--- config.mk ---
export PLATFORM = asap7
export DESIGN_NAME = seq_led_pattern
export DESIGN_NICKNAME = d
export VERILOG_FILES = /design/src/rtl/seq_led_pattern.sv
export SDC_FILE = /design/constraint.sdc
export NUM_CORES = 1
export LEC_CHECK = 0
export BUFFER_PORTS_ARGS = -buffer_cell BUFx2_ASAP7_75t_R
export CELL_PAD_IN_SITES_DETAIL_PLACEMENT = 1
export CELL_PAD_IN_SITES_GLOBAL_PLACEMENT = 1
export CORE_ASPECT_RATIO = 0.7
export CORE_UTILIZATION = 45
export CORNER = BC
export DETAILED_ROUTE_END_ITERATION = 7
export PLACE_DENSITY = 0.73
export REMOVE_ABC_BUFFERS = 1
export SLEW_MARGIN = 20
export SYNTH_ARGS = -nofsm -noshare
export SYNTH_HDL_FRONTEND = slang
export SYNTH_SLANG_ARGS = --single-unit
--- constraint.sdc ---
# times in ps, capacitances in fF
create_clock -name i_clk -period 460 [get_ports i_clk]
set_input_delay 92 -clock i_clk [delete_from_list [all_inputs] [get_ports i_clk]]
set_output_delay 92 -clock i_clk [all_outputs]
set_load 1 [all_outputs]
--- src/rtl/seq_led_pattern.sv ---
// Parametrised LED pattern sequencer: chase, bounce, fill or blink-all,
// stepped by a prescaler with 4-level speed select and optional active-low outputs.
module seq_led_pattern #(
  parameter int NUM_LEDS    = 5,
  parameter int STEP_CYCLES = 12500000,
  parameter bit ACTIVE_LOW  = 1'b0,
  localparam int POS_W      = $clog2(NUM_LEDS+1)
) (
  input  logic                i_clk,
  input  logic                i_rst_n,
  input  logic                i_enable,
  input  logic [1:0]          i_mode,
  input  logic [1:0]          i_speed,
  output logic [NUM_LEDS-1:0] o_led,
  output logic                o_step,
  output logic [POS_W-1:0]    o_pos
);

  localparam int                  CNT_W = $clog2(STEP_CYCLES+1);
  localparam logic [CNT_W-1:0]    STEP  = CNT_W'(STEP_CYCLES);
  localparam logic [CNT_W-1:0]    CONE  = CNT_W'(1);
  localparam logic [POS_W-1:0]    ONE   = POS_W'(1);
  localparam logic [POS_W-1:0]    LAST  = POS_W'(NUM_LEDS-1);
  localparam logic [POS_W-1:0]    FULL  = POS_W'(NUM_LEDS);
  localparam logic [NUM_LEDS-1:0] INV   = {NUM_LEDS{ACTIVE_LOW}};

  typedef enum logic [1:0] {CHASE = 2'd0, BOUNCE = 2'd1, FILL = 2'd2, BLINK = 2'd3} mode_e;

  logic [CNT_W-1:0]    cnt, lim_m1;
  logic                tick;
  mode_e               mode_r, m;
  logic [POS_W-1:0]    pos, p, pos_nxt;
  logic                dir, d, dir_nxt;   // 1 = counting up
  logic [NUM_LEDS-1:0] pat;

  // >= rather than == so lowering the limit below cnt ticks immediately
  always_comb begin
    lim_m1 = (STEP >> i_speed) - CONE;
    tick   = i_enable && (cnt >= lim_m1);
  end

  always_comb begin
    m       = mode_e'(i_mode);
    p       = (m != mode_r) ? '0 : pos;
    d       = (m != mode_r) ? 1'b1 : dir;
    pat     = '0;
    pos_nxt = '0;
    dir_nxt = 1'b1;
    case (m)
      CHASE: begin
        for (int i = 0; i < NUM_LEDS; i++) pat[i] = (POS_W'(i) == p);
        pos_nxt = (p == LAST) ? '0 : p + ONE;
      end
      BOUNCE: begin
        for (int i = 0; i < NUM_LEDS; i++) pat[i] = (POS_W'(i) == p);
        if (d) begin
          if (p == LAST) begin pos_nxt = LAST - ONE; dir_nxt = 1'b0; end
          else           begin pos_nxt = p + ONE;    dir_nxt = 1'b1; end
        end else begin
          if (p == '0)   begin pos_nxt = ONE;        dir_nxt = 1'b1; end
          else           begin pos_nxt = p - ONE;    dir_nxt = 1'b0; end
        end
      end
      FILL: begin
        for (int i = 0; i < NUM_LEDS; i++) pat[i] = (POS_W'(i) < p);
        pos_nxt = (p == FULL) ? '0 : p + ONE;
      end
      default: begin
        pat     = p[0] ? '0 : '1;
        pos_nxt = {{(POS_W-1){1'b0}}, ~p[0]};
      end
    endcase
  end

  always_ff @(posedge i_clk or negedge i_rst_n) begin
    if (!i_rst_n) begin
      cnt    <= '0;
      pos    <= '0;
      dir    <= 1'b1;
      mode_r <= CHASE;
      o_led  <= INV;
      o_step <= 1'b0;
      o_pos  <= '0;
    end else begin
      if (i_enable) cnt <= tick ? '0 : cnt + CONE;
      if (tick) begin
        o_led  <= pat ^ INV;
        o_pos  <= p;
        o_step <= 1'b1;
        mode_r <= m;
        pos    <= pos_nxt;
        dir    <= dir_nxt;
      end else begin
        o_step <= 1'b0;
      end
    end
  end

endmodule
**Word level (Yosys, flattened, before mapping)**

Index checks and enable logic that the tools add are counted.

- Logic and storage cells: 48
- RAM bits: 0
- Output and inout bits: 9
- ROM bits: 0
- Input port bits: 7
- Memories kept: 0
- Latch bits: 0
- Bits in registers: 39

- Shifts and indexed selects: 1
- Equality and inequality tests: 9
- Div/mod/pow operators: 0
- Multiplexer cells: 16
- Order comparisons: 6
- Multiply operators: 0
- Reductions and logical operators: 4
- Add/sub/neg operators: 4
- Bitwise operators: 1

Operators with widths:

| operator | number |
|---|---|
| 24-bit by 1-bit adder with 24-bit output (second input constant) | 1 |
| 24-bit greater-or-equal comparator | 1 |
| 24-bit 2-to-1 mux | 1 |
| 24-bit by 2-bit >> shifter with 24-bit output (first input constant) | 1 |
| 24-bit by 1-bit subtractor with 24-bit output (second input constant) | 1 |
| 3-bit 2-to-1 mux | 6 |
| 5-bit case mux with 2 select lines | 1 |
| 3-bit case mux with 3 select lines | 1 |
| 2-bit by 3-bit == test with 1-bit output (first input constant) | 2 |
| 3-bit == test (second input constant) | 2 |
| 1-bit by 3-bit < comparator with 1-bit output (first input constant) | 2 |
| 2-bit by 3-bit < comparator with 1-bit output (first input constant) | 2 |
| 1-bit 2-to-1 mux | 6 |
| 5-bit 2-to-1 mux | 1 |
| 3-bit by 1-bit adder with 3-bit output (second input constant) | 1 |
| 1-bit by 3-bit == test with 1-bit output (first input constant) | 1 |
| 3-bit == test (first input constant) | 1 |
| 3-bit zero test | 1 |
| 3-bit < comparator (first input constant) | 1 |
| 3-bit by 1-bit subtractor with 3-bit output (second input constant) | 1 |
| 2-bit by 1-bit == test with 1-bit output (second input constant) | 1 |
| 2-bit == test (second input constant) | 1 |
| 2-bit zero test | 1 |
| 2-bit != test | 1 |
| 3 further kinds | 3 |

**Logic depth before layout (Yosys ltp)**

Gate-level depths: netlist (run 1).

- Word-level depth: 6
- Depth in mapped cells: 11
- Mapped depth without buffers: 8

**Least setup slack after synthesis (run 1)**

No wires, ideal clock.

- Path kind: in2reg
- From: input port i_speed[0]
- To: register dir
- Required time: 444.9 ps
- Arrival time: 303.9 ps
- Stages on the path: 10
- Setup slack: 140.9 ps
- Buffers on the path: 3
- Cells stage by stage: BUFx2 INVx1 OR5x1 AND3x1 OR4x1 AOI211x1 OAI21x1 BUFx2 BUFx3 AOI21x1

- Cells in the longest elaborated chain, start to end: 4

RTL lines:

| item | line | RTL |
|---|---|---|
| from (decl) | 13 | `input logic [1:0] i_speed,` |
| 24-bit by 2-bit >> shifter with 24-bit output | 38 | `lim_m1 = (STEP >> i_speed) - CONE;` |
| 24-bit by 1-bit subtractor with 24-bit output | 38 |  |
| 24-bit greater-or-equal comparator | 39 | `tick = i_enable && (cnt >= lim_m1);` |
| 1-bit logical AND | 39 |  |
| to (signal assigned) | 92 | `dir <= dir_nxt;` |
| to (decl) | 33 | `logic dir, d, dir_nxt;` |

Every way passes these cells.
A chain may end at the register's enable or synchronous reset.

**Worst setup path in the final report (run 1)**

- From: input port i_enable
- To: register cnt[22]

- Cells in the longest elaborated chain, start to end: 2

RTL lines:

| item | line | RTL |
|---|---|---|
| from (decl) | 11 | `input logic i_enable,` |
| 1-bit logical AND | 39 |  |
| 24-bit 2-to-1 mux | 85 | `if (i_enable) cnt <= tick ? '0 : cnt + CONE;` |
| to (signal assigned) | 85 |  |
| to (decl) | 29 | `logic [CNT_W-1:0] cnt, lim_m1;` |

Parallel ways exist; a longest one is shown, timed or not.

==> results.sh, run 1 <==
export IMPL_status="finished, final reports clean"
export IMPL_cts_made_buffers=5
export IMPL_clk_latency_ps=42
export IMPL_syn_to_final_growth_pct=10.3
export IMPL_port_buffers=15
export IMPL_post_cts_resized=0
export IMPL_worst_path_max_delay_cell="OR4x1"
export IMPL_ir_worst_vdd_mv=2.92
export IMPL_antenna_left=0
export IMPL_total_power_uw=490
export IMPL_io_pin_count=16
export IMPL_routabilityCongestion=0.560
export IMPL_routed_wirelength_microns=731
export IMPL_via_count=2811
export IMPL_syn_avg_cell_area_sq_um=0.134
export IMPL_dp_cells=382
export IMPL_synthAdderAreaFrac_pct=0.338
export IMPL_cts_clk_slew_worst_paths_ps=18
export IMPL_seq_area_frac_synth_pct=38.1
export IMPL_fillers=597
export IMPL_end_kind="register"
export IMPL_fin_worst_skew_ps=3.24
export IMPL_async_flop_share_pct=100
export IMPL_synth_simple_area_share_pct=26.0
export IMPL_synthXorXnorAreaFrac_pct=4.96
export IMPL_path_cells="BUFx2 > INVx1 > OR4x1 > OR5x1 > OR4x1 > OR4x1 > NAND2x1 > AND3x2"
export IMPL_hpwl_microns=526
export IMPL_arrival_ps=348
export IMPL_netlist_top_cells_count="39 x DFFASRHQNx1, 28 x INVx1, 22 x AND3x1"
export IMPL_cts_setup_buffers=0
export IMPL_power_density_nw_per_um2=11400
export IMPL_fin_crit_ps=319
export IMPL_gr_usage_all_layers_pct=7.12
export IMPL_core_sq_um=83.7
export IMPL_finalCritPeriodShare_pct=69.3
export IMPL_synth_top_cell_area_share_pct=38.1
export IMPL_rsz0062_at_grt="no"
export IMPL_cpMostUsedCell="OR4x1"
export IMPL_finalSetupViolCount=0
export IMPL_drc=0
export IMPL_multiInputGateArea_sq_um=21.1
export IMPL_grt_pass1_vias=2599
export IMPL_max_freq_ghz=3.13
export IMPL_placementRows=28
export IMPL_drive_above_1_share_pct=28.4
export IMPL_grt_ovfl_total=0
export IMPL_start_util_pct=46.4
export IMPL_vias_per_cell=7.21
export IMPL_hold_violations=0
export IMPL_htree_levels=2
export IMPL_synth_area_leaders="DFFASRHQNx1 38%, OA211x2 6.0%, AND3x1 5.0%"
export IMPL_die_w_microns=13.1
export IMPL_crit_required_ps=489
export IMPL_maxSlewViolCount=0
export IMPL_post_synth_top_area_cell="DFFASRHQNx1"
export IMPL_synth_compound_area_share_pct=23.1
export IMPL_die_height_microns=9.77
export IMPL_place_area_sq_um=41.9
export IMPL_syn_inst=290
export IMPL_drtPass1Iterations=3
export IMPL_wire_per_inst_microns=1.87
export IMPL_finalSetupTns_ps=0
export IMPL_worstMarginPinSlew_ps=137
export IMPL_p_leak_uw=0.0223
export IMPL_root_buffer="BUFx4"
export IMPL_ys_flop_type="DFFASRHQNx1"
export IMPL_fin_cells=390
export IMPL_finish_instance_area_sq_um=42.8
export IMPL_grt_start_max_net_pins=40
export IMPL_diodes=0
export IMPL_clkSinkCount=39
export IMPL_synth_comb_area_leader="simple AND/OR/NAND/NOR gates"
export IMPL_crit_fanout=16
export IMPL_die_area_sq_um=128
export IMPL_cts_tree="built"
export IMPL_synth_most_common_cell="DFFASRHQNx1"
export IMPL_regArea_sq_um=14.8
export IMPL_clockBufferDepth=2
export IMPL_synth_warnings=1
export IMPL_maxCapViolCount=0
export IMPL_syn_area_sq_um=38.8
export IMPL_worst_hold_path_type="reg2reg"
export IMPL_initialDrtViolationCount=71
export IMPL_hold_buffers=0
export IMPL_ys_ff_latch=39
export IMPL_grt_pass1_wl_microns=1210
export IMPL_slew_headroom_pct=57.1
export IMPL_yosys_cell_types_count=32
export IMPL_cpPeakStageDelay_ps=51
export IMPL_start_kind="input port"
export IMPL_utilization_pct=51.2
export IMPL_nets=340
export IMPL_path_class="in2reg"
## cell usage in the layout (no fill, tap or decap), drive strengths merged
| cell type | n |
|---|---|
| DFFASRHQN | 39 |
| TIEHI | 39 |
| INV | 30 |
| BUF | 25 |
| AND3 | 23 |
| OA211 | 20 |
| NAND2 | 19 |
| AO21 | 18 |
| OR3 | 17 |
| OR4 | 12 |
| OR2 | 12 |
| AND2 | 12 |
| AOI21 | 12 |
| OAI21 | 9 |
| OR5 | 8 |
| OA21 | 8 |
| XNOR2 | 7 |
| XOR2 | 5 |
| NOR2 | 4 |
| AND4 | 3 |
| AOI211 | 3 |
| AO32 | 2 |
| AOI22 | 2 |
| AO221 | 1 |
| OA31 | 1 |
| MAJ | 1 |
| OA221 | 1 |
| OAI22 | 1 |
## where the power goes
group	switching, uW	internal, uW
clock	43.8	46.9
sequential	49.6	151
combinational	89.1	110
## final timing paths
kind	start	end	slack, ps	depth (start not counted)
worst min register to register	o_led[4]	o_led[4]	40	1
max in group asynchronous	i_rst_n	dir	334	1
worst min-delay path	o_led[4]	o_led[4]	40	1
worst max register to register	cnt[3]	cnt[22]	156	7
min in group asynchronous	i_rst_n	cnt[11]	70	1
worst max-delay path	i_enable	cnt[22]	141	8
## cells by family after synthesis
| family | Yosys count |
|---|---|
| buffers and inverters | 49 |
| AOI/OAI and AO/OA | 78 |
| xor gates and xnor gates | 12 |
| other | 1 |
| DFF | 39 |
| and+or+nand+nor | 110 |
| adders and majority gates | 1 |
## flip-flops by register name, summed over array words and instances (netlist names)
register and flops:
cnt 24, o_led 5, o_pos 3, pos 3
mode_r 2, dir 1, o_step 1
## per-stage QoR
stage          hold WS (ps)  setup slack (ps)
3_5_place_dp           39.8              99.4
5_1_grt                40.8               135
6_report               39.6               141
4_1_cts                39.9               143
2_1_floorplan          38.0              74.7
3_3_place_gp           39.5               103
## worst max-delay path, delay by kind of cell
kind,cells,cell delay (ps)
buffers and inverters,2,45
and+or+nand+nor,6,205
## final cells by class
class | instances | share of cell area [%]
Tap cell | 56 | 3.81
Clock inverter | 1 | 0.204
Tie cell | 39 | 3.98
Multi-Input combinational cell | 201 | 49.3
Timing Repair Buffer | 18 | 3.17
Inverter | 29 | 3.00
Sequential cell | 39 | 34.5
Clock buffer | 7 | 2.01
## per-layer routing
metal	vias to the layer above	track usage (%)	wire [microns]
M1	1074	-	-
M5	0	1.79	15
M3	99	12.0	311
M7	-	0	0
M6	0	0	0
M4	18	1.81	43
M2	1620	19.6	360
Note: power is estimated with default switching activity, not from simulation.
==> run 2: changes to the inputs <==
- ABC_AREA: default -> 1
- clock period: 460 -> 305 ps (I/O delays scaled with it)
==> run 2 against run 1 <==
  * First-iteration DRC count decreased by 23%
  * Sequential share of layout area shrank 6.3 points
  * Via count increased by 9.9%
  * Design area rose by 22%
  * Critical path type is now reg2reg
  * Power is 55% higher
  * Synthesized cell count grew 29%
  * Setup slack got worse by 100 ps
  * Non-clock buffer count rose by 7
  * Critical path depth increased by 2
  * Area after synthesis is 23% higher
  * Wire length up 21%
  * Combinational power up 83%
==> results.sh, run 2 <==
export IMPL_synth_top_cell_area_share_pct=31.0
export IMPL_fin_crit_ps=267
export IMPL_final_cell_mix="65 x NAND2x1, 58 x NOR2x1, 57 x INVx1"
export IMPL_hold_violations=0
export IMPL_regArea_sq_um=14.8
export IMPL_clkSinkCount=39
export IMPL_worstMarginPinSlew_ps=137
export IMPL_ys_ff_latch=39
export IMPL_max_freq_ghz=3.75
export IMPL_core_sq_um=103
export IMPL_root_buffer="BUFx4"
export IMPL_grt_pass1_vias=2996
export IMPL_synth_warnings=1
export IMPL_drtPass1Iterations=3
export IMPL_cts_tree="built"
export IMPL_post_cts_resized=0
export IMPL_clockBufferDepth=2
export IMPL_netlist_top_cells_count="65 x NAND2x1, 58 x NOR2x1, 57 x INVx1"
export IMPL_crit_required_ps=335
export IMPL_maxSlewViolCount=0
export IMPL_rsz0062_at_grt="no"
export IMPL_grt_start_max_net_pins=40
export IMPL_post_synth_top_area_cell="DFFASRHQNx1"
export IMPL_diodes=0
export IMPL_maxCapViolCount=0
export IMPL_cts_setup_buffers=0
export IMPL_async_flop_share_pct=100
export IMPL_largest_register="cnt"
export IMPL_synth_area_leaders="DFFASRHQNx1 31%, NAND2x1 12%, NOR2x1 11%"
export IMPL_grt_ovfl_total=0
export IMPL_final_common_cell="NAND2x1"
export IMPL_wire_per_inst_microns=1.79
export IMPL_multiInputGateArea_sq_um=28.4
export IMPL_hpwl_microns=697
export IMPL_arrival_ps=296
export IMPL_syn_avg_cell_area_sq_um=0.127
export IMPL_yosys_cell_types_count=28
export IMPL_worst_slack_ps=38.2
export IMPL_grt_pass1_wl_microns=1490
export IMPL_power_density_nw_per_um2=14500
export IMPL_vias_per_cell=6.26
export IMPL_routed_wirelength_microns=884
export IMPL_ir_worst_vdd_mv=3.36
export IMPL_path_class="reg2reg"
export IMPL_slew_headroom_pct=57.2
export IMPL_htree_levels=2
export IMPL_die_w_microns=14.3
export IMPL_port_buffers=15
export IMPL_nets=438
export IMPL_worst_path_max_delay_cell="DFFASRHQNx1"
export IMPL_die_area_sq_um=152
export IMPL_placementRows=31
export IMPL_whs_ps=41.0
export IMPL_initialDrtViolationCount=55
export IMPL_crit_fanout=5
export IMPL_die_height_microns=10.6
export IMPL_hold_buffers=0
export IMPL_worst_hold_path_type="in2reg"
export IMPL_drc=0
export IMPL_fillers=744
export IMPL_syn_inst=375
export IMPL_cpMostUsedCell="NOR2x1"
export IMPL_start_kind="register"
export IMPL_largest_register_ffs=24
export IMPL_syn_to_final_growth_pct=9.55
export IMPL_antenna_left=0
export IMPL_gr_usage_all_layers_pct=7.65
export IMPL_end_kind="register"
export IMPL_p_leak_uw=0.0278
export IMPL_clk_latency_ps=43
export IMPL_io_pin_count=16
export IMPL_start_util_pct=46.6
export IMPL_post_place_ws_ps=15.4
export IMPL_seq_area_frac_synth_pct=31.0
export IMPL_synth_most_common_cell="NAND2x1"
export IMPL_top_regs="cnt x24, o_led x5"
export IMPL_drive_above_1_share_pct=21.8
export IMPL_ys_flop_type="DFFASRHQNx1"
export IMPL_fin_worst_skew_ps=2.53
export IMPL_syn_area_sq_um=47.8
export IMPL_cts_made_buffers=5
export IMPL_via_count=3090
export IMPL_status="finished, final reports clean"
export IMPL_finalSetupViolCount=0
export IMPL_routabilityCongestion=0.570
export IMPL_cpPeakStageDelay_ps=51
export IMPL_finalCritPeriodShare_pct=87.5
export IMPL_cts_clk_slew_worst_paths_ps=18
export IMPL_path_cells="NOR2x1 > NAND2x1 > NOR2x1 > NAND3x1 > NOR2x1 > NAND2x1 > NOR2x1 > NAND2x1 > XOR2x2 > NOR2x1"
==> run 2: cell count changes after synthesis, sizes merged, moves of 11 or more <==
| cell | previous run | this run |
|---|---|---|
| NAND2 | 19 | 86 |
| NOR2 | 4 | 60 |
| INV | 29 | 60 |
| OA211 | 20 | 0 |
| AND3 | 23 | 6 |
| OR3 | 17 | 0 |
| OAI21 | 9 | 23 |
| OR2 | 12 | 0 |
| AO21 | 18 | 7 |
| NAND3 | 0 | 11 |
==> run 2: worst paths after layout <==
path | depth (start not counted) | from | slack (ps) | to
worst max-delay path | 10 | cnt[0] | 38 | cnt[21]
worst min-delay path | 3 | i_mode[0] | 41 | mode_r[0]
worst max register to register | 10 | cnt[0] | 38 | cnt[21]
worst min register to register | 3 | o_led[4] | 51 | o_led[4]
max in group asynchronous | 1 | i_rst_n | 209 | dir
min in group asynchronous | 1 | i_rst_n | 42 | mode_r[1]
==> run 2: critical path, delay by kind of cell, from the launching register on <==
kind          cells  cell delay [ps]
xor+xnor          1               23
flops             1               51
simple gates      9              176
==> run 2: metal layers <==
| metal | up-vias | GRT usage [%] | wire length (microns) |
|---|---|---|---|
| M1 | 1219 | - | - |
| M6 | 0 | 0 | 0 |
| M5 | 0 | 1.72 | 15 |
| M3 | 99 | 13.6 | 391 |
| M4 | 19 | 1.62 | 46 |
| M2 | 1753 | 20.2 | 430 |
| M7 | - | 0 | 0 |
==> run 2: logic make-up after synthesis <==
family,Yosys count,synth area share [%]
buffers and inverters,74,9.40
XOR/XNOR,18,6.04
AO/OA/AOI/OAI,56,13.2
other,1,0.0916
flip-flops,39,31.0
AND/OR/NAND/NOR,187,40.3
==> run 2: through the flow <==
step                      utilization, %  TNS, ps  instances  area [sq um]  total power, uW
final                               51.0        0        494          52.3              758
after CTS                           51.0        0        494          52.3              762
after detailed placement            50.1        0        486          51.4              626
after global placement              50.1        0        486          51.4              622
after floorplan                        -     -677        399          47.6              563
after global routing                51.0        0        494          52.3              787
==> run 2: power breakdown <==
part / internal (uW) / leakage (uW) / switching, uW
registers: 210 / 0.00413 / 46.9
logic: 146 / 0.0230 / 218
clock network: 69.7 / 0.000696 / 67.0
==> run 2: area by class of cell <==
| cell class | instances | share of cell area, % |
|---|---|---|
| Clock buffer | 8 | 1.70 |
| Inverter | 60 | 5.10 |
| Multi-Input combinational cell | 261 | 54.4 |
| Sequential cell | 39 | 28.3 |
| Tap cell | 62 | 3.46 |
| Tie cell | 39 | 3.26 |
| Timing Repair Buffer | 25 | 3.87 |
==> run 3: changes to the inputs <==
==> constraint.sdc (replaced) <==
# times in ps, capacitances in fF
create_clock -name i_clk -period 305 [get_ports i_clk]
set_input_delay 0 -clock i_clk [delete_from_list [all_inputs] [get_ports i_clk]]
set_output_delay 0 -clock i_clk [all_outputs]
set_load 1 [all_outputs]
==> run 3 against run 2 <==
  * First-iteration DRC count decreased by 5.5%
  * Sequential power hardly changed
  * Critical endpoint is now dir
  * Via count barely moved
  * Wire length fell by 2.3%
  * Worst hold slack worse by 37 ps
  * Critical path type unchanged
  * Die area unchanged
  * Core utilization grew 0.18 points
  * Combinational power is essentially flat
  * Largest cell class unchanged
  * Setup slack worse by 10 ps
==> results.sh, run 3 (synthesized netlist as in run 2, its figures left out) <==
export IMPL_status="finished, final reports clean"
export IMPL_placementRows=31
export IMPL_cts_made_buffers=5
export IMPL_wire_per_inst_microns=1.73
export IMPL_clkSinkCount=39
export IMPL_routabilityCongestion=0.545
export IMPL_cts_setup_buffers=0
export IMPL_initialDrtViolationCount=52
export IMPL_p_leak_uw=0.0276
export IMPL_diodes=0
export IMPL_fin_worst_skew_ps=3.14
export IMPL_nets=442
export IMPL_end_kind="register"
export IMPL_die_w_microns=14.3
export IMPL_syn_to_final_growth_pct=9.95
export IMPL_dp_cells=478
export IMPL_path_class="reg2reg"
export IMPL_io_pin_count=16
export IMPL_htree_levels=2
export IMPL_port_buffers=15
export IMPL_finalCritPeriodShare_pct=90.8
export IMPL_drive_above_1_share_pct=22.5
export IMPL_start_util_pct=46.6
export IMPL_maxCapViolCount=0
export IMPL_worstMarginPinSlew_ps=129
export IMPL_regArea_sq_um=14.8
export IMPL_largest_register_ffs=24
export IMPL_antenna_left=0
export IMPL_grt_pass1_wl_microns=1430
export IMPL_core_sq_um=103
export IMPL_vias_per_cell=6.21
export IMPL_rr_worst_depth=13
export IMPL_cts_tree="built"
export IMPL_place_area_sq_um=50.7
export IMPL_gr_usage_all_layers_pct=7.29
export IMPL_fillers=741
export IMPL_clk_latency_ps=43
export IMPL_fin_cells=498
export IMPL_crit_required_ps=343
export IMPL_final_common_cell="NAND2x1"
export IMPL_hold_violations=0
export IMPL_rsz0062_at_grt="no"
export IMPL_largest_register="cnt"
export IMPL_finalSetupTns_ps=0
export IMPL_arrival_ps=315
export IMPL_ir_worst_vdd_mv=3.76
export IMPL_crit_fanout=35
export IMPL_worst_hold_path_type="in2async"
export IMPL_finalSetupViolCount=0
export IMPL_slew_headroom_pct=59.8
export IMPL_drtPass1Iterations=3
export IMPL_die_area_sq_um=152
export IMPL_max_freq_ghz=3.61
export IMPL_grt_start_max_net_pins=39
export IMPL_routed_wirelength_microns=864
export IMPL_multiInputGateArea_sq_um=28.4
export IMPL_drc=0
export IMPL_hpwl_microns=647
export IMPL_maxSlewViolCount=0
export IMPL_via_count=3093
export IMPL_grt_pass1_vias=2891
export IMPL_power_density_nw_per_um2=14400
export IMPL_top_regs="cnt x24, o_led x5"
export IMPL_r2r_slack_ps=28
export IMPL_start_kind="register"
export IMPL_final_cell_mix="65 x NAND2x1, 58 x NOR2x1, 57 x INVx1"
export IMPL_die_height_microns=10.6
export IMPL_cts_clk_slew_worst_paths_ps=18
export IMPL_root_buffer="BUFx4"
export IMPL_grt_ovfl_total=0
export IMPL_clockBufferDepth=2
export IMPL_fin_crit_ps=277
export IMPL_finish_instance_area_sq_um=52.5
[run 3: cell count changes in the layout (fill, tap and decap cells not counted), sizes merged]
cell,delta
BUF,+3
INV,+1
[run 3: metrics by stage]
| step | util, % | hold slack [ps] | setup WS [ps] | power [uW] |
|---|---|---|---|---|
| after detailed placement | 49.5 | 27.1 | 43.9 | 620 |
| after floorplan | - | -25.8 | -19.3 | 563 |
| after CTS | 51.2 | 1.56 | 40.9 | 759 |
| final | 51.2 | 3.99 | 28.0 | 755 |
| after global routing | 51.2 | 3.05 | 24.5 | 784 |
| after global placement | 49.5 | 26.3 | 48.1 | 616 |
[run 3: timing repair]
action	4_1_cts	5_1_grt
resized for setup	0	0
endpoints found under the hold margin	44	0
hold buffers	12	0
[run 3: area by class of cell]
cell class                 count  share of cell area [%]
inverter                      60                    5.08
multi-input combinational    261                    54.2
clock inverter                 1                   0.167
timing repair buffer          29                    4.19
tap                           62                    3.44
clock buffer                   7                    1.55
tie                           39                    3.25
sequential                    39                    28.2
[run 3: where the power goes]
| part | internal, uW | switching (uW) |
|---|---|---|
| combinational | 145 | 216 |
| clock | 67.6 | 69.0 |
| sequential | 210 | 47.9 |
| total | 422 | 333 |
[run 3: worst max-delay path: stages (launching register included)]
cell and delay [ps]:
DFFASRHQNx1 59, INVx1 20, OAI21x1 16, NAND2x1 16, NOR2x2 14, NAND2x2 13, INVx2 8, NAND2x2 11
AOI21x1 11, INVx1 10, AOI21x1 10, BUFx6f 27, NAND2x1 23, NAND2x1 8
[run 3: final timing paths]
kind / startpoint / endpoint
hold reg to reg: o_led[4] / o_led[4]
setup reg to reg: cnt[22] / dir
min in group i_clk: i_enable / cnt[7]
hold / removal: i_rst_n / dir
max in group asynchronous: i_rst_n / cnt[23]
setup / recovery: cnt[22] / dir
[run 3: metal layers]
metal	track usage, %	up-vias	wire [microns]
M1	-	1227	-
M6	0	0	0
M5	1.46	0	15
M2	20.1	1749	440
M7	0	-	0
M3	12.4	101	361
M4	1.59	16	47
